Note: the PDK is modified. The flow below ran on ASAP7 with modified .lib files, in which the cells' delays, pin capacitances and power were randomly rescaled. The results are therefore not those of the original ASAP7. The other PDK files (.lef, .gds, wire RC) are unchanged.

File: src/rtl/bow_tx_frame_buf_if.sv
// APB-style write/status port of the BoW transmit framer: word and sideband
// bits flow master -> slave, ready/read data/error flow back.
interface bow_tx_frame_buf_if #(
    parameter int DATA_W = 16
);
    logic              psel;
    logic              penable;
    logic              pwrite;
    logic [DATA_W-1:0] pwdata;
    logic              fec_in;
    logic              aux_in;
    logic              pready;
    logic [DATA_W-1:0] prdata;
    logic              pslverr;

    modport master (
        output psel, penable, pwrite, pwdata, fec_in, aux_in,
        input  pready, prdata, pslverr
    );

    modport slave (
        input  psel, penable, pwrite, pwdata, fec_in, aux_in,
        output pready, prdata, pslverr
    );
endinterface

File: src/rtl/bow_tx_frame_buf.sv
// BoW transmit framer: circular word buffer filled over APB, drained to the lane in
// SOF/EOF-delimited frames with PRBS training fill. Define BOW_TX_PARITY_EN to add tx_parity.
module bow_tx_frame_buf #(
    parameter int          DATA_W     = 16,
    parameter int          DEPTH      = 32,
    parameter int          FRAME_LEN  = 32,
    parameter int          GAP_CYCLES = 2,
    parameter logic [15:0] PRBS_SEED  = 16'hACE1
) (
    input  logic                       txclk,
    input  logic                       presetn,
    bow_tx_frame_buf_if.slave          apb,
    input  logic                       rx_ready,
    output logic [DATA_W-1:0]          tx_data,
    output logic                       tx_valid,
    output logic                       tx_sof,
    output logic                       tx_eof,
    output logic                       fec_out,
    output logic                       aux_out,
`ifdef BOW_TX_PARITY_EN
    output logic                       tx_parity,
`endif
    output logic [$clog2(DEPTH+1)-1:0] buf_level
);

    localparam int PTR_W = (DEPTH > 1) ? $clog2(DEPTH) : 1;
    localparam int LVL_W = $clog2(DEPTH + 1);
    localparam int CNT_W = $clog2(FRAME_LEN + 1);
    localparam int GAP_W = 4;
    localparam int REP   = DATA_W / 16;

    typedef enum logic [1:0] {
        S_TRAIN,
        S_SEND,
        S_PAUSE,
        S_GAP
    } state_t;

    typedef struct packed {
        logic [DATA_W-1:0] data;
        logic              fec;
        logic              aux;
    } entry_t;

    function automatic logic [15:0] prbs_step(input logic [15:0] l);
        return {l[14:0], l[15] ^ l[13] ^ l[12] ^ l[10]};
    endfunction

    function automatic logic [PTR_W-1:0] ptr_inc(input logic [PTR_W-1:0] p);
        return (p == PTR_W'(DEPTH - 1)) ? '0 : p + 1'b1;
    endfunction

    entry_t             mem_q [DEPTH];
    entry_t             rd_word;

    state_t             state_q, state_d;
    logic [PTR_W-1:0]   wptr_q, wptr_d;
    logic [PTR_W-1:0]   rptr_q, rptr_d;
    logic [LVL_W-1:0]   level_q, level_d;
    logic [CNT_W-1:0]   sent_q, sent_d;
    logic [GAP_W-1:0]   gap_q, gap_d;
    logic [15:0]        lfsr_q, lfsr_d;

    logic [DATA_W-1:0]  tx_data_q, tx_data_d;
    logic               tx_valid_q, tx_valid_d;
    logic               tx_sof_q, tx_sof_d;
    logic               tx_eof_q, tx_eof_d;
    logic               fec_q, fec_d;
    logic               aux_q, aux_d;

    logic               access;
    logic               full;
    logic               rd_en;
    logic               wr_en;

    // A word leaving on this edge frees a slot, so a full buffer can still take a write.
    assign access      = apb.psel & apb.penable;
    assign full        = (level_q == LVL_W'(DEPTH));
    assign wr_en       = access & apb.pwrite & (~full | rd_en);
    assign apb.pready  = access & (~apb.pwrite | ~full | rd_en);
    assign apb.prdata  = (access & ~apb.pwrite) ? {1'b0, (DATA_W-1)'(level_q)} : '0;
    assign apb.pslverr = 1'b0;

    assign rd_word = mem_q[rptr_q];

    // NOTE: every signal written here gets a default first, so no path leaves one unassigned and infers a latch.
    always_comb begin
        state_d    = state_q;
        sent_d     = sent_q;
        gap_d      = gap_q;
        lfsr_d     = lfsr_q;
        rd_en      = 1'b0;
        tx_data_d  = tx_data_q;
        tx_valid_d = 1'b0;
        tx_sof_d   = 1'b0;
        tx_eof_d   = 1'b0;
        fec_d      = 1'b0;
        aux_d      = 1'b0;

        case (state_q)
            S_TRAIN: rd_en = rx_ready && (level_q >= LVL_W'(FRAME_LEN));
            S_SEND, S_PAUSE: begin
                rd_en = rx_ready;
                if (!rx_ready) begin
                    state_d = S_PAUSE;
                end
            end
            S_GAP: begin
                if (gap_q == GAP_W'(GAP_CYCLES - 1)) begin
                    gap_d   = '0;
                    state_d = S_TRAIN;
                end else begin
                    gap_d = gap_q + 1'b1;
                end
            end
            default: state_d = S_TRAIN;
        endcase

        if (rd_en) begin
            tx_valid_d = 1'b1;
            tx_sof_d   = (state_q == S_TRAIN);
            tx_data_d  = rd_word.data;
            fec_d      = rd_word.fec;
            aux_d      = rd_word.aux;
            tx_eof_d   = (state_q == S_TRAIN) ? (FRAME_LEN == 1)
                                              : (sent_q == CNT_W'(FRAME_LEN - 1));
            if (tx_eof_d) begin
                sent_d  = '0;
                state_d = (GAP_CYCLES > 0) ? S_GAP : S_TRAIN;
            end else begin
                sent_d  = (state_q == S_TRAIN) ? CNT_W'(1) : sent_q + 1'b1;
                state_d = S_SEND;
            end
        end else begin
            // Lane is idle or paused: the LFSR keeps running, but a paused lane holds its last word.
            lfsr_d = prbs_step(lfsr_q);
            if (state_q == S_TRAIN || state_q == S_GAP) begin
                tx_data_d = {REP{lfsr_q}};
            end
        end
    end

    always_comb begin
        wptr_d  = wr_en ? ptr_inc(wptr_q) : wptr_q;
        rptr_d  = rd_en ? ptr_inc(rptr_q) : rptr_q;
        level_d = level_q;
        case ({wr_en, rd_en})
            2'b10:   level_d = level_q + 1'b1;
            2'b01:   level_d = level_q - 1'b1;
            default: level_d = level_q;
        endcase
    end

    // NOTE: sequential state uses non-blocking assignments so every register samples pre-edge values.
    always_ff @(posedge txclk or negedge presetn) begin
        if (!presetn) begin
            state_q    <= S_TRAIN;
            wptr_q     <= '0;
            rptr_q     <= '0;
            level_q    <= '0;
            sent_q     <= '0;
            gap_q      <= '0;
            lfsr_q     <= PRBS_SEED;
            tx_data_q  <= '0;
            tx_valid_q <= 1'b0;
            tx_sof_q   <= 1'b0;
            tx_eof_q   <= 1'b0;
            fec_q      <= 1'b0;
            aux_q      <= 1'b0;
        end else begin
            state_q    <= state_d;
            wptr_q     <= wptr_d;
            rptr_q     <= rptr_d;
            level_q    <= level_d;
            sent_q     <= sent_d;
            gap_q      <= gap_d;
            lfsr_q     <= lfsr_d;
            tx_data_q  <= tx_data_d;
            tx_valid_q <= tx_valid_d;
            tx_sof_q   <= tx_sof_d;
            tx_eof_q   <= tx_eof_d;
            fec_q      <= fec_d;
            aux_q      <= aux_d;
        end
    end

    // NOTE: the buffer array has no reset; zeroed pointers and level make stale entries unreachable.
    always_ff @(posedge txclk) begin
        if (wr_en) begin
            mem_q[wptr_q] <= '{data: apb.pwdata, fec: apb.fec_in, aux: apb.aux_in};
        end
    end

`ifdef BOW_TX_PARITY_EN
    logic tx_parity_q;

    always_ff @(posedge txclk or negedge presetn) begin
        if (!presetn) begin
            tx_parity_q <= 1'b0;
        end else begin
            tx_parity_q <= ^{tx_data_d, fec_d, aux_d};
        end
    end

    assign tx_parity = tx_parity_q;
`endif

    assign tx_data   = tx_data_q;
    assign tx_valid  = tx_valid_q;
    assign tx_sof    = tx_sof_q;
    assign tx_eof    = tx_eof_q;
    assign fec_out   = fec_q;
    assign aux_out   = aux_q;
    assign buf_level = level_q;

endmodule

File: src/flat_wrapper.sv
// flat-port wrapper written by rule: the top's interface ports become plain ports
module bow_tx_frame_buf_flat 
#(
    parameter int          DATA_W     = 16,
    parameter int          DEPTH      = 32,
    parameter int          FRAME_LEN  = 32,
    parameter int          GAP_CYCLES = 2,
    parameter logic [15:0] PRBS_SEED  = 16'hACE1
)
  (txclk, presetn, rx_ready, tx_data, tx_valid, tx_sof, tx_eof, fec_out, aux_out, buf_level, apb_psel, apb_penable, apb_pwrite, apb_pwdata, apb_fec_in, apb_aux_in, apb_pready, apb_prdata, apb_pslverr);
  bow_tx_frame_buf_if #(.DATA_W(DATA_W)) apb_i ();
  input  logic txclk;
  input  logic presetn;
  input  logic rx_ready;
  output logic [DATA_W-1:0] tx_data;
  output logic tx_valid;
  output logic tx_sof;
  output logic tx_eof;
  output logic fec_out;
  output logic aux_out;
  output logic [$clog2(DEPTH+1)-1:0] buf_level;
  input wire logic [$bits(apb_i.psel)-1:0] apb_psel;
  input wire logic [$bits(apb_i.penable)-1:0] apb_penable;
  input wire logic [$bits(apb_i.pwrite)-1:0] apb_pwrite;
  input wire logic [$bits(apb_i.pwdata)-1:0] apb_pwdata;
  input wire logic [$bits(apb_i.fec_in)-1:0] apb_fec_in;
  input wire logic [$bits(apb_i.aux_in)-1:0] apb_aux_in;
  output wire logic [$bits(apb_i.pready)-1:0] apb_pready;
  output wire logic [$bits(apb_i.prdata)-1:0] apb_prdata;
  output wire logic [$bits(apb_i.pslverr)-1:0] apb_pslverr;
  assign apb_i.psel = apb_psel;
  assign apb_i.penable = apb_penable;
  assign apb_i.pwrite = apb_pwrite;
  assign apb_i.pwdata = apb_pwdata;
  assign apb_i.fec_in = apb_fec_in;
  assign apb_i.aux_in = apb_aux_in;
  assign apb_pready = apb_i.pready;
  assign apb_prdata = apb_i.prdata;
  assign apb_pslverr = apb_i.pslverr;
  bow_tx_frame_buf #(.DATA_W(DATA_W), .DEPTH(DEPTH), .FRAME_LEN(FRAME_LEN), .GAP_CYCLES(GAP_CYCLES), .PRBS_SEED(PRBS_SEED)) u_core (.txclk(txclk), .presetn(presetn), .apb(apb_i), .rx_ready(rx_ready), .tx_data(tx_data), .tx_valid(tx_valid), .tx_sof(tx_sof), .tx_eof(tx_eof), .fec_out(fec_out), .aux_out(aux_out), .buf_level(buf_level));
endmodule
File: config.mk
export PLATFORM = asap7
export DESIGN_NAME = bow_tx_frame_buf_flat
export DESIGN_NICKNAME = d
export VERILOG_FILES = /design/src/rtl/bow_tx_frame_buf_if.sv /design/src/rtl/bow_tx_frame_buf.sv /design/src/flat_wrapper.sv
export SDC_FILE = /design/constraint.sdc
export NUM_CORES = 1
export LEC_CHECK = 0
export BUFFER_PORTS_ARGS = -buffer_cell BUFx2_ASAP7_75t_R
export CORE_ASPECT_RATIO = 0.9
export CORE_MARGIN = 1
export CORE_UTILIZATION = 63
export CORNER = WC
export CTS_CLUSTER_SIZE = 28
export DETAILED_ROUTE_END_ITERATION = 7
export HOLD_SLACK_MARGIN = 8.0
export PLACE_DENSITY = 0.86
export SLEW_MARGIN = 20
export SYNTH_ARGS = -nofsm -noshare
export SYNTH_HDL_FRONTEND = slang
export SYNTH_SLANG_ARGS = --single-unit
export WC_NLDM_LIB_FILES = /design/modified/asap7sc7p5t_AO_RVT_SS_nldm_211120.lib /design/modified/asap7sc7p5t_INVBUF_RVT_SS_nldm_220122.lib /design/modified/asap7sc7p5t_OA_RVT_SS_nldm_211120.lib /design/modified/asap7sc7p5t_SIMPLE_RVT_SS_nldm_211120.lib /design/modified/asap7sc7p5t_SEQ_RVT_SS_nldm_220123.lib
File: constraint.sdc
# times in ps, capacitances in fF
create_clock -name txclk -period 420 [get_ports txclk]
set_input_delay 0 -clock txclk [delete_from_list [all_inputs] [get_ports txclk]]
set_output_delay 0 -clock txclk [all_outputs]
set_load 10 [all_outputs]
File: asap7_excerpts/config.mk
# From asap7/config.mk (excerpt)
# The design's config.mk overrides what is set with ?=.
export DONT_USE_CELLS          = *x1p*_ASAP7* *xp*_ASAP7*
export DONT_USE_CELLS          += SDF* ICG*
export PLACE_DENSITY ?= 0.60
export MIN_ROUTING_LAYER       ?= M2
export MIN_CLK_ROUTING_LAYER   ?= M4
export MAX_ROUTING_LAYER       ?= M7
File: asap7_excerpts/tech.lef
# From asap7/lef/asap7_tech_1x_201209.lef (excerpt)
LAYER M1
  TYPE ROUTING ;
  DIRECTION VERTICAL ;
  PITCH 0.036 ;
  WIDTH 0.018 ;
END M1
LAYER M2
  TYPE ROUTING ;
  DIRECTION HORIZONTAL ;
  WIDTH 0.018 ;
  PITCH 0.045 0.036 ;
END M2
LAYER M3
  TYPE ROUTING ;
  DIRECTION VERTICAL ;
  PITCH 0.036 ;
  WIDTH 0.018 ;
END M3
LAYER M4
  TYPE ROUTING ;
  DIRECTION HORIZONTAL ;
  PITCH 0.048 ;
  WIDTH 0.024 ;
END M4
LAYER M5
  TYPE ROUTING ;
  DIRECTION VERTICAL ;
  PITCH 0.048 ;
  WIDTH 0.024 ;
END M5
LAYER M6
  TYPE ROUTING ;
  DIRECTION HORIZONTAL ;
  PITCH 0.064 ;
  WIDTH 0.032 ;
END M6
LAYER M7
  TYPE ROUTING ;
  DIRECTION VERTICAL ;
  PITCH 0.064 ;
  WIDTH 0.032 ;
  TYPE ROUTING ;
  DIRECTION VERTICAL ;
END M7
# From asap7/lef/asap7sc7p5t_28_R_1x_220121a.lef (excerpt)
SITE asap7sc7p5t
  CLASS CORE ;
  SIZE 0.054 BY 0.270 ;
END asap7sc7p5t
File: asap7_excerpts/setRC.tcl
# From asap7/setRC.tcl (excerpt)
# Resistance in kohm and capacitance in fF, per um of wire. Final timing uses extracted values instead.
set_layer_rc -layer M2 -resistance 4.62311E-02 -capacitance 1.84542E-01
set_layer_rc -layer M3 -resistance 3.63251E-02 -capacitance 1.53955E-01
set_layer_rc -layer M4 -resistance 2.03083E-02 -capacitance 1.89434E-01
set_layer_rc -layer M5 -resistance 1.93005E-02 -capacitance 1.71593E-01
set_layer_rc -layer M6 -resistance 1.18619E-02 -capacitance 1.76146E-01
set_layer_rc -layer M7 -resistance 1.25311E-02 -capacitance 1.47030E-01
set_wire_rc -signal -resistance 3.23151E-02 -capacitance 1.73323E-01
set_wire_rc -clock -resistance 5.13971E-02 -capacitance 1.44549E-01
File: asap7_excerpts/modified/cells.lib
/* Modified .lib (not the original ASAP7 values) */
/* An excerpt, not the whole library; the values are the modified ones that the flow read. Cells:
   for some kinds of gate, the type with the most total area after synthesis. Some cells of the
   worst setup path after synthesis are included. Some of that path's arcs have their delay table,
   with only the index points near the path's slews and loads. Of an arc's conditions, only those
   that set its delay on the path are kept. The other tables are samples, cut to their first index
   points. All files have the units and conditions of the first. Other cells, attributes and tables
   are omitted. */
/* /design/modified/asap7sc7p5t_AO_RVT_SS_nldm_211120.lib (modified) */
library (asap7sc7p5t_AO_RVT_SS_nldm_211120) {
  delay_model : table_lookup;
  capacitive_load_unit (1,ff);
  leakage_power_unit : "1pW";
  time_unit : "1ps";
  voltage_unit : "1V";
  nom_voltage : 0.63;
  lu_table_template (delay_template_7x7_x1) {
    variable_1 : input_net_transition;
    variable_2 : total_output_net_capacitance;
  }
  cell (AO21x1_ASAP7_75t_R) {
    area : 0.08748;
    leakage_power () {
      value : 2856.07;
    }
    pin (Y) {
      direction : output;
      function : "(A1 * A2) + (B)";
      max_capacitance : 46.08;
      timing () {
        related_pin : "A2";
        timing_sense : positive_unate;
        timing_type : combinational;
        cell_rise (delay_template_7x7_x1) {
          index_1 ("10, 20");
          index_2 ("0.72, 1.44");
          values ( \
            "23.0942, 27.7388", \
            "26.0098, 30.6447" \
          );
        }
      }
    }
    pin (A1) {
      direction : input;
      capacitance : 0.463055;
    }
    pin (A2) {
      direction : input;
      capacitance : 0.475427;
    }
    pin (B) {
      direction : input;
      capacitance : 0.476227;
    }
  }
}
/* /design/modified/asap7sc7p5t_INVBUF_RVT_SS_nldm_220122.lib (modified) */
library (asap7sc7p5t_INVBUF_RVT_SS_nldm_211120) {
  lu_table_template (delay_template_7x7_x1) {
    variable_1 : input_net_transition;
    variable_2 : total_output_net_capacitance;
  }
  cell (BUFx2_ASAP7_75t_R) {
    area : 0.0729;
    leakage_power () {
      value : 3300.33;
    }
    pin (Y) {
      direction : output;
      function : "A";
      max_capacitance : 92.16;
      timing () {
        related_pin : "A";
        timing_sense : positive_unate;
        timing_type : combinational;
        cell_rise (delay_template_7x7_x1) {
          index_1 ("5, 10");
          index_2 ("1.44, 2.88, 5.76");
          values ( \
            "13.912, 16.9317, 22.4383", \
            "14.9934, 18.0266, 23.4765" \
          );
        }
      }
    }
    pin (A) {
      direction : input;
      capacitance : 0.390005;
    }
  }
  cell (INVx1_ASAP7_75t_R) {
    area : 0.04374;
    leakage_power () {
      value : 947.592;
    }
    pin (Y) {
      direction : output;
      function : "!A";
      max_capacitance : 46.08;
      timing () {
        related_pin : "A";
        timing_sense : negative_unate;
        timing_type : combinational;
        cell_rise (delay_template_7x7_x1) {
          index_1 ("40, 80");
          index_2 ("0.72, 1.44, 2.88, 5.76, 11.52, 23.04");
          values ( \
            "18.756, 24.9484, 34.3224, 51.4725, 85.5761, 153.802", \
            "24.8588, 33.4814, 46.4293, 65.6008, 99.8104, 167.821" \
          );
        }
      }
    }
    pin (A) {
      direction : input;
      capacitance : 0.538252;
    }
  }
}
/* /design/modified/asap7sc7p5t_OA_RVT_SS_nldm_211120.lib (modified) */
library (asap7sc7p5t_OA_RVT_SS_nldm_211120) {
  lu_table_template (delay_template_7x7_x1) {
    variable_1 : input_net_transition;
    variable_2 : total_output_net_capacitance;
  }
  power_lut_template (power_template_7x7_x1) {
    variable_1 : input_transition_time;
    variable_2 : total_output_net_capacitance;
  }
  cell (OA21x2_ASAP7_75t_R) {
    area : 0.10206;
    leakage_power () {
      value : 3444.04;
    }
    pin (Y) {
      direction : output;
      function : "(A1 * B) + (A2 * B)";
      max_capacitance : 92.16;
      timing () {
        related_pin : "A1";
        timing_sense : positive_unate;
        timing_type : combinational;
        cell_rise (delay_template_7x7_x1) {
          index_1 ("5, 10");
          index_2 ("1.44, 2.88");
          values ( \
            "25.3657, 30.2396", \
            "26.6519, 31.5324" \
          );
        }
      }
      internal_power () {
        related_pin : "B";
        when : "(!A1 * A2)";
        rise_power (power_template_7x7_x1) {
          index_1 ("5, 10, 20");
          index_2 ("1.44, 2.88");
          values ( \
            "0.174821, 0.1825", \
            "0.172375, 0.179784", \
            "0.168243, 0.174953" \
          );
        }
      }
    }
    pin (A1) {
      direction : input;
      capacitance : 0.410404;
    }
    pin (A2) {
      direction : input;
      capacitance : 0.434339;
    }
    pin (B) {
      direction : input;
      capacitance : 0.425286;
    }
  }
}
/* /design/modified/asap7sc7p5t_SIMPLE_RVT_SS_nldm_211120.lib (modified) */
library (asap7sc7p5t_SIMPLE_RVT_SS_nldm_211120) {
  lu_table_template (delay_template_7x7_x1) {
    variable_1 : input_net_transition;
    variable_2 : total_output_net_capacitance;
  }
  power_lut_template (power_template_7x7_x1) {
    variable_1 : input_transition_time;
    variable_2 : total_output_net_capacitance;
  }
  cell (AND2x2_ASAP7_75t_R) {
    area : 0.08748;
    leakage_power () {
      value : 2168.12;
    }
    pin (Y) {
      direction : output;
      function : "(A * B)";
      max_capacitance : 92.16;
      timing () {
        related_pin : "A";
        timing_sense : positive_unate;
        timing_type : combinational;
        cell_rise (delay_template_7x7_x1) {
          index_1 ("10, 20, 40, 80");
          index_2 ("1.44, 2.88");
          values ( \
            "21.1291, 25.1605", \
            "22.9913, 27.0101", \
            "26.448, 30.4168", \
            "31.7927, 35.9409" \
          );
        }
      }
    }
    pin (A) {
      direction : input;
      capacitance : 0.420646;
    }
    pin (B) {
      direction : input;
      capacitance : 0.460965;
    }
  }
  cell (FAx1_ASAP7_75t_R) {
    area : 0.20412;
    leakage_power () {
      value : 3765.03;
    }
    pin (CON) {
      direction : output;
      function : "(!A * !B) + (!A * !CI) + (!B * !CI)";
      max_capacitance : 46.08;
      timing () {
        related_pin : "B";
        timing_sense : negative_unate;
        timing_type : combinational;
        when : "(A * !CI)";
        cell_fall (delay_template_7x7_x1) {
          index_1 ("80, 160, 320");
          index_2 ("0.72, 1.44, 2.88");
          values ( \
            "33.0596, 39.4033, 49.8948", \
            "43.7139, 52.3358, 66.5622", \
            "58.2538, 69.8549, 88.8052" \
          );
        }
      }
    }
    pin (SN) {
      direction : output;
      function : "(A * B * !CI) + (A * !B * CI) + (!A * B * CI) + (!A * !B * !CI)";
      max_capacitance : 46.08;
    }
    pin (A) {
      direction : input;
      capacitance : 1.42921;
    }
    pin (B) {
      direction : input;
      capacitance : 1.5638;
    }
    pin (CI) {
      direction : input;
      capacitance : 1.18668;
    }
  }
  cell (NAND2x1_ASAP7_75t_R) {
    area : 0.08748;
    leakage_power () {
      value : 1764.43;
    }
    pin (Y) {
      direction : output;
      function : "(!A) + (!B)";
      max_capacitance : 46.08;
      timing () {
        related_pin : "A";
        timing_sense : negative_unate;
        timing_type : combinational;
        cell_rise (delay_template_7x7_x1) {
          index_1 ("5, 10");
          index_2 ("0.72, 1.44, 2.88");
          values ( \
            "13.8885, 18.2924, 26.9145", \
            "15.414, 19.8557, 28.5137" \
          );
        }
      }
      internal_power () {
        related_pin : "B";
        rise_power (power_template_7x7_x1) {
          index_1 ("5, 10, 20");
          index_2 ("0.72, 1.44");
          values ( \
            "0.140899, 0.145306", \
            "0.135112, 0.14063", \
            "0.130619, 0.133595" \
          );
        }
      }
    }
    pin (A) {
      direction : input;
      capacitance : 0.776915;
    }
    pin (B) {
      direction : input;
      capacitance : 0.776533;
    }
  }
  cell (NOR2x1_ASAP7_75t_R) {
    area : 0.08748;
    leakage_power () {
      value : 1298.43;
    }
    pin (Y) {
      direction : output;
      function : "(!A * !B)";
      max_capacitance : 46.08;
      timing () {
        related_pin : "A";
        timing_sense : negative_unate;
        timing_type : combinational;
        cell_rise (delay_template_7x7_x1) {
          index_1 ("5, 10");
          index_2 ("0.72, 1.44, 2.88");
          values ( \
            "13.8053, 18.4089, 27.5156", \
            "15.421, 20.0588, 29.2029" \
          );
        }
      }
    }
    pin (A) {
      direction : input;
      capacitance : 0.799174;
    }
    pin (B) {
      direction : input;
      capacitance : 0.812306;
    }
  }
  cell (OR3x1_ASAP7_75t_R) {
    area : 0.08748;
    leakage_power () {
      value : 2091.03;
    }
    pin (Y) {
      direction : output;
      function : "(A) + (B) + (C)";
      max_capacitance : 46.08;
      timing () {
        related_pin : "A";
        timing_sense : positive_unate;
        timing_type : combinational;
        cell_rise (delay_template_7x7_x1) {
          index_1 ("5, 10, 20");
          index_2 ("0.72, 1.44");
          values ( \
            "11.5505, 14.4766", \
            "12.5976, 15.5381", \
            "14.6858, 17.6108" \
          );
        }
      }
    }
    pin (A) {
      direction : input;
      capacitance : 0.384425;
    }
    pin (B) {
      direction : input;
      capacitance : 0.357632;
    }
    pin (C) {
      direction : input;
      capacitance : 0.357997;
    }
  }
  cell (TIEHIx1_ASAP7_75t_R) {
    area : 0.04374;
    leakage_power () {
      value : 1.20752;
    }
    pin (H) {
      direction : output;
      function : "1";
    }
  }
  cell (XNOR2x2_ASAP7_75t_R) {
    area : 0.16038;
    leakage_power () {
      value : 6067.93;
    }
    pin (Y) {
      direction : output;
      function : "(A * B) + (!A * !B)";
      max_capacitance : 92.16;
      timing () {
        related_pin : "B";
        timing_sense : positive_unate;
        timing_type : combinational;
        when : "A";
        cell_rise (delay_template_7x7_x1) {
          index_1 ("10, 20, 40");
          index_2 ("1.44, 2.88");
          values ( \
            "24.9552, 29.3573", \
            "27.3602, 31.752", \
            "32.4602, 36.8253" \
          );
        }
      }
    }
    pin (A) {
      direction : input;
      capacitance : 0.685665;
    }
    pin (B) {
      direction : input;
      capacitance : 0.652681;
    }
  }
}
/* /design/modified/asap7sc7p5t_SEQ_RVT_SS_nldm_220123.lib (modified) */
library (asap7sc7p5t_SEQ_RVT_SS_nldm_220123) {
  lu_table_template (delay_template_7x7) {
    variable_1 : input_net_transition;
    variable_2 : total_output_net_capacitance;
  }
  power_lut_template (passive_power_template_7x1) {
    variable_1 : input_transition_time;
  }
  cell (DFFASRHQNx1_ASAP7_75t_R) {
    area : 0.37908;
    pin (QN) {
      direction : output;
      function : "IQN";
      max_capacitance : 46.08;
      timing () {
        related_pin : "CLK";
        timing_sense : non_unate;
        timing_type : rising_edge;
        cell_fall (delay_template_7x7) {
          index_1 ("5, 10");
          index_2 ("2.88, 5.76");
          values ( \
            "103.894, 124.444", \
            "105.75, 126.286" \
          );
        }
      }
    }
    pin (CLK) {
      direction : input;
      capacitance : 0.394924;
    }
    pin (D) {
      direction : input;
      capacitance : 0.480308;
    }
    pin (RESETN) {
      direction : input;
      capacitance : 0.640663;
    }
    pin (SETN) {
      direction : input;
      capacitance : 0.934033;
    }
    ff (IQN,IQNN) {
      clear : "!SETN";
      clocked_on : "CLK";
      next_state : "!D";
      preset : "!RESETN";
    }
  }
  cell (DFFHQNx1_ASAP7_75t_R) {
    area : 0.2916;
    leakage_power () {
      value : 4439.02;
    }
    pin (QN) {
      direction : output;
      function : "IQN";
      max_capacitance : 46.08;
    }
    pin (CLK) {
      direction : input;
      capacitance : 0.406441;
      internal_power () {
        when : "(!D * !QN)";
        fall_power (passive_power_template_7x1) {
          index_1 ("5, 10");
          values ( \
            "0.43325, 0.431231" \
          );
        }
      }
    }
    pin (D) {
      direction : input;
      capacitance : 0.477501;
    }
    ff (IQN,IQNN) {
      clocked_on : "CLK";
      next_state : "!D";
    }
  }
}
The following results are with the modified .lib, not the original.
* Cells and area after synthesis, for the excerpt's cell types *
instances and area
  cell type         count  area (µm²)
  DFFHQNx1          576    167.962
  OA21x2            585    59.705
  NAND2x1           634    55.462
  BUFx2             641    46.729
  DFFASRHQNx1       65     24.640
  AO21x1            197    17.234
  AND2x2            194    16.971
  OR3x1             90     7.873
  INVx1             94     4.112
  XNOR2x2           17     2.726
  NOR2x1            19     1.662
  FAx1              1      0.204
  TIEHIx1           1      0.044
  other types (26)  716    76.749
  all cells         3830   482.073

* Worst setup path after synthesis, arc by arc *
OpenSTA, ideal clock, no wires.

start of the path
  kind = reg2reg
  launch clock arrival = 0.0 ps

arc by arc
  cell type    pins       edge in and out  input transition (ps)  output load (fF)  arc delay (ps)
  DFFASRHQNx1  CLK to QN  rise to fall     0.0                    3.32              105.2
  INVx1        A to Y     fall to rise     64.2                   11.97             96.9
  FAx1         B to CON   rise to fall     163.1                  1.46              52.9
  INVx1        A to Y     fall to rise     57.9                   0.42              18.5
  AND2x2       A to Y     rise to rise     22.0                   0.95              22.0
  AO21x1       A2 to Y    rise to rise     10.8                   0.65              22.9
  XNOR2x2      B to Y     rise to rise     14.6                   0.48              23.1

at the end point
  arrival = 341.4 ps
  required time = 386.8 ps
  path slack = 45.4 ps

The following results are with the modified .lib, not the original.
==> results.md <==
* Area leader, netlist: DFFHQNx1
* Hold Crit Class: in -> reg
* Setup tns final at 0 ps
* Async S/R FF share, synth at around a tenth
* Setup Buffers After CTS at 0
* Area post-placement at approximately 440 um2
* Worst-case clock skew at just under 8 ps
* Drt first pass iters at 4
* Num rows at between 90 and 100
* Ranking of synthesized cells by area: DFFHQNx1 (35%), OA21x2 (12%), NAND2x1 (12%)
* Status: finished clean
* Normalized max-slew margin at between 40% and 50%
* Synth unique cells at 39
* CP cell instances: BUFx6f, INVx4, BUFx6f, AO21x1, AO22x1, OR4x1, AOI21x1, OA33x2
* Fin area at between 400 and 500 um2
* Area Overhead vs Synth at -4.77%
* WL/cell at 2.67 um
* Pin count of the biggest net entering global routing at slightly above 70
* Max VDD drop at about 5.3 mV
* Initial Util at between 60% and 70%
* Post-CTS Resized at 0
* Design Power at around 6.7 mW
* Later-pin clock latency in the skew report at around 71 ps
* Vias post-DR at between 20,000 and 30,000
* Gr usage total at between 10% and 20%
* # H-tree levels at 2
* Sw frac at 28.5%
* M2 WL at between 3000 and 4000 um
* Hold Vio Cnt, Final at 0
* Core area at ~750 um2
* Clk pwr share at roughly a fifth
* Critical Path End Type: flip-flop
* Psw at around 1.9 mW
* CP Launch Type: flip-flop
* Arrival time worst endpoint at about 450 ps
* Pwr/cell area at approximately 15,000 nW/um2
* Synth Cell Area at between 400 and 500 um2
* GRT overflow at 0
* Inserted Diodes at 0
* Leak at 8670 nW
* Syn Area/Cell at between 0.1 and 0.15 um2
* DP Wirelength at 5890 um
* Most common cell after layout, fill and taps aside: NAND2x1
* Number of fillers in the final layout at approximately 3,500
* Root buf cell: BUFx8
* Final Slew Violations at 0
* Area fraction of the dominant cell type after synthesis at a little over a third
* Vias in the first global route at roughly 26,000
* Internal power at 4.79 mW
* M3 WL at about 4400 um
* Ys flop type: DFFHQNx1
* Drt total wl at roughly 9500 um
* Most frequent cells in the layout: NAND2x1 (634), OA21x2 (585), DFFHQNx1 (576)
* M4 WL post-DR at roughly 1500 um
* # hold bufs at CTS at 69
* Crit-path most repeated cell: BUFx6f
* Die Wd at roughly 31 um
* CTS tree: done
* Remaining antenna violation count at 0
* GPL Wtd Cong at roughly 0.6
* Die area at between 800 and 900 um2
* Clk buf depth at 3
* RSZ-0062 raised after global routing: no
* I/O Buffers at 57
* First-pass GRT wire length at between 10,000 and 15,000 um
* Initial detailed-routing violation count at around 750
* Warning count from the yosys run at 1
* Slew @ Worst Pin at about 170 ps
* CP peak stage delay at slightly below 90 ps
* Syn Inst Count at 3,830
* Max capacitance violation total at 0
* Critical Path RT at ~460 ps
* FMAX at 2400 MHz
* DR DRC count at 0
* Vias per cell at 8.23
* Logic gate share of total power at between 40% and 50%
* Post-synthesis sequential area ratio at approximately two fifths
* Worst R2R Setup Slack at 4 ps
* Fin crit share at between 90% and 100%
* Layout cell share with drive strength beyond 1 at between 30% and 40%
* Worst-path clk slew at 13 ps
* Slowest cell on the critical path: DFFASRHQNx1
* Critical path's top delay family: compound AO/OA/AOI/OAI gates
* Final setup vio count at 0
* Clock Sinks at 641
* TritonCTS buffer count at 40
* Fin crit period at 416 ps
* Synth Register Bits at 641
* IO Pins at 69
* Die Ht at about 28 um
* Reg power frac at approximately two fifths
* Critical-path maximum fanout at 70
* Nets at ~3,300
* Crit path buf inv count at 3
* Worst Setup Path Type: reg -> reg
-- cells in the mapped netlist, types with 19 or more instances --
cell,instances
AND2x2,194
AND3x1,28
AO21x1,197
AO22x1,93
AOI21x1,46
BUFx2,641
BUFx3,231
BUFx6f,29
DFFASRHQNx1,65
DFFHQNx1,576
INVx1,94
NAND2x1,634
NOR2x1,19
OA211x2,104
OA21x2,585
OAI21x1,19
OR2x2,67
OR3x1,90
OR4x1,37
-- kinds of logic after synthesis --
kind of cell	Yosys count	synth area share, %
compound gates	1066	23.2
fa+ha+maj	1	0.0423
other cells	2	0.0181
xor+xnor	19	0.632
buf+inv	1016	16.2
flops	641	40.0
simple gates	1085	19.9
-- power by group through the flow --
stage / Sequential (mW) / Clock (mW) / Combinational (mW)
2_1_floorplan: 2.59 / 0 / 3.06
3_3_place_gp: 2.63 / 0 / 2.75
3_5_place_dp: 2.63 / 0 / 2.77
4_1_cts: 2.61 / 1.27 / 2.79
5_1_grt: 2.64 / 1.32 / 2.92
6_report: 2.61 / 1.28 / 2.82
-- state kept, by name, summed over array words and instances (netlist names) --
signal and count:
u_core.fec_out 1, u_core.gap_q 4, u_core.tx_data 16, u_core.tx_eof 1
u_core.wptr_q 5, u_core.state_q 2, u_core.sent_q 6, u_core.aux_out 1
u_core.tx_sof 1, u_core.buf_level 6, u_core.rptr_q 5, u_core.mem_q 576
u_core.lfsr_q 16, u_core.tx_valid 1
-- cell type report --
class / count / area [um2] / share of cell area, %
multi-input cells: 2171 / 211 / 46.1
flip-flops and latches: 641 / 193 / 42.0
repair buffers: 251 / 22.2 / 4.83
clock buffers: 58 / 16.5 / 3.60
well taps: 241 / 7.03 / 1.53
inverters: 96 / 4.29 / 0.934
tie cells: 76 / 3.32 / 0.724
clock inverters: 16 / 1.69 / 0.368
-- final timing paths --
path                                        to              from  cells after the start
min in group asynchronous     u_core.wptr_q[3]           presetn                      8
max reg2reg                 u_core.tx_data[12]  u_core.rptr_q[0]                      8
min reg2reg                   u_core.lfsr_q[2]  u_core.lfsr_q[1]                      1
max in group asynchronous     u_core.lfsr_q[5]           presetn                      8
min                        u_core.mem_q[9][12]    apb_pwdata[10]                      4
max                         u_core.tx_data[12]  u_core.rptr_q[0]                      8
-- stage by stage --
step	hold slack [ps]	instances	util (%)	worst slack, ps
floorplan	-42.8	3904	-	45.4
global placement	27.2	3407	57.8	31.2
detailed placement	28.7	3407	57.8	30.7
CTS	10.2	3550	60.9	12.7
global route	10.3	3550	60.9	1.16
finish	11.6	3550	60.9	4.18
-- layer usage --
layer	global-route usage [%]	part of all wire, %	vias to the layer above
M7	0	0	-
M6	0	0.053	0
M5	2.05	2.2	12
M4	3.04	16	207
M3	24.5	47	2219
M2	32.3	36	15900
M1	-	-	10900
-- worst min-delay path: stages --
cell    delay [ps]
BUFx2           13
BUFx2           14
BUFx2           36
OA21x2          37
No activity file was read; power rests on OpenSTA's default activity.
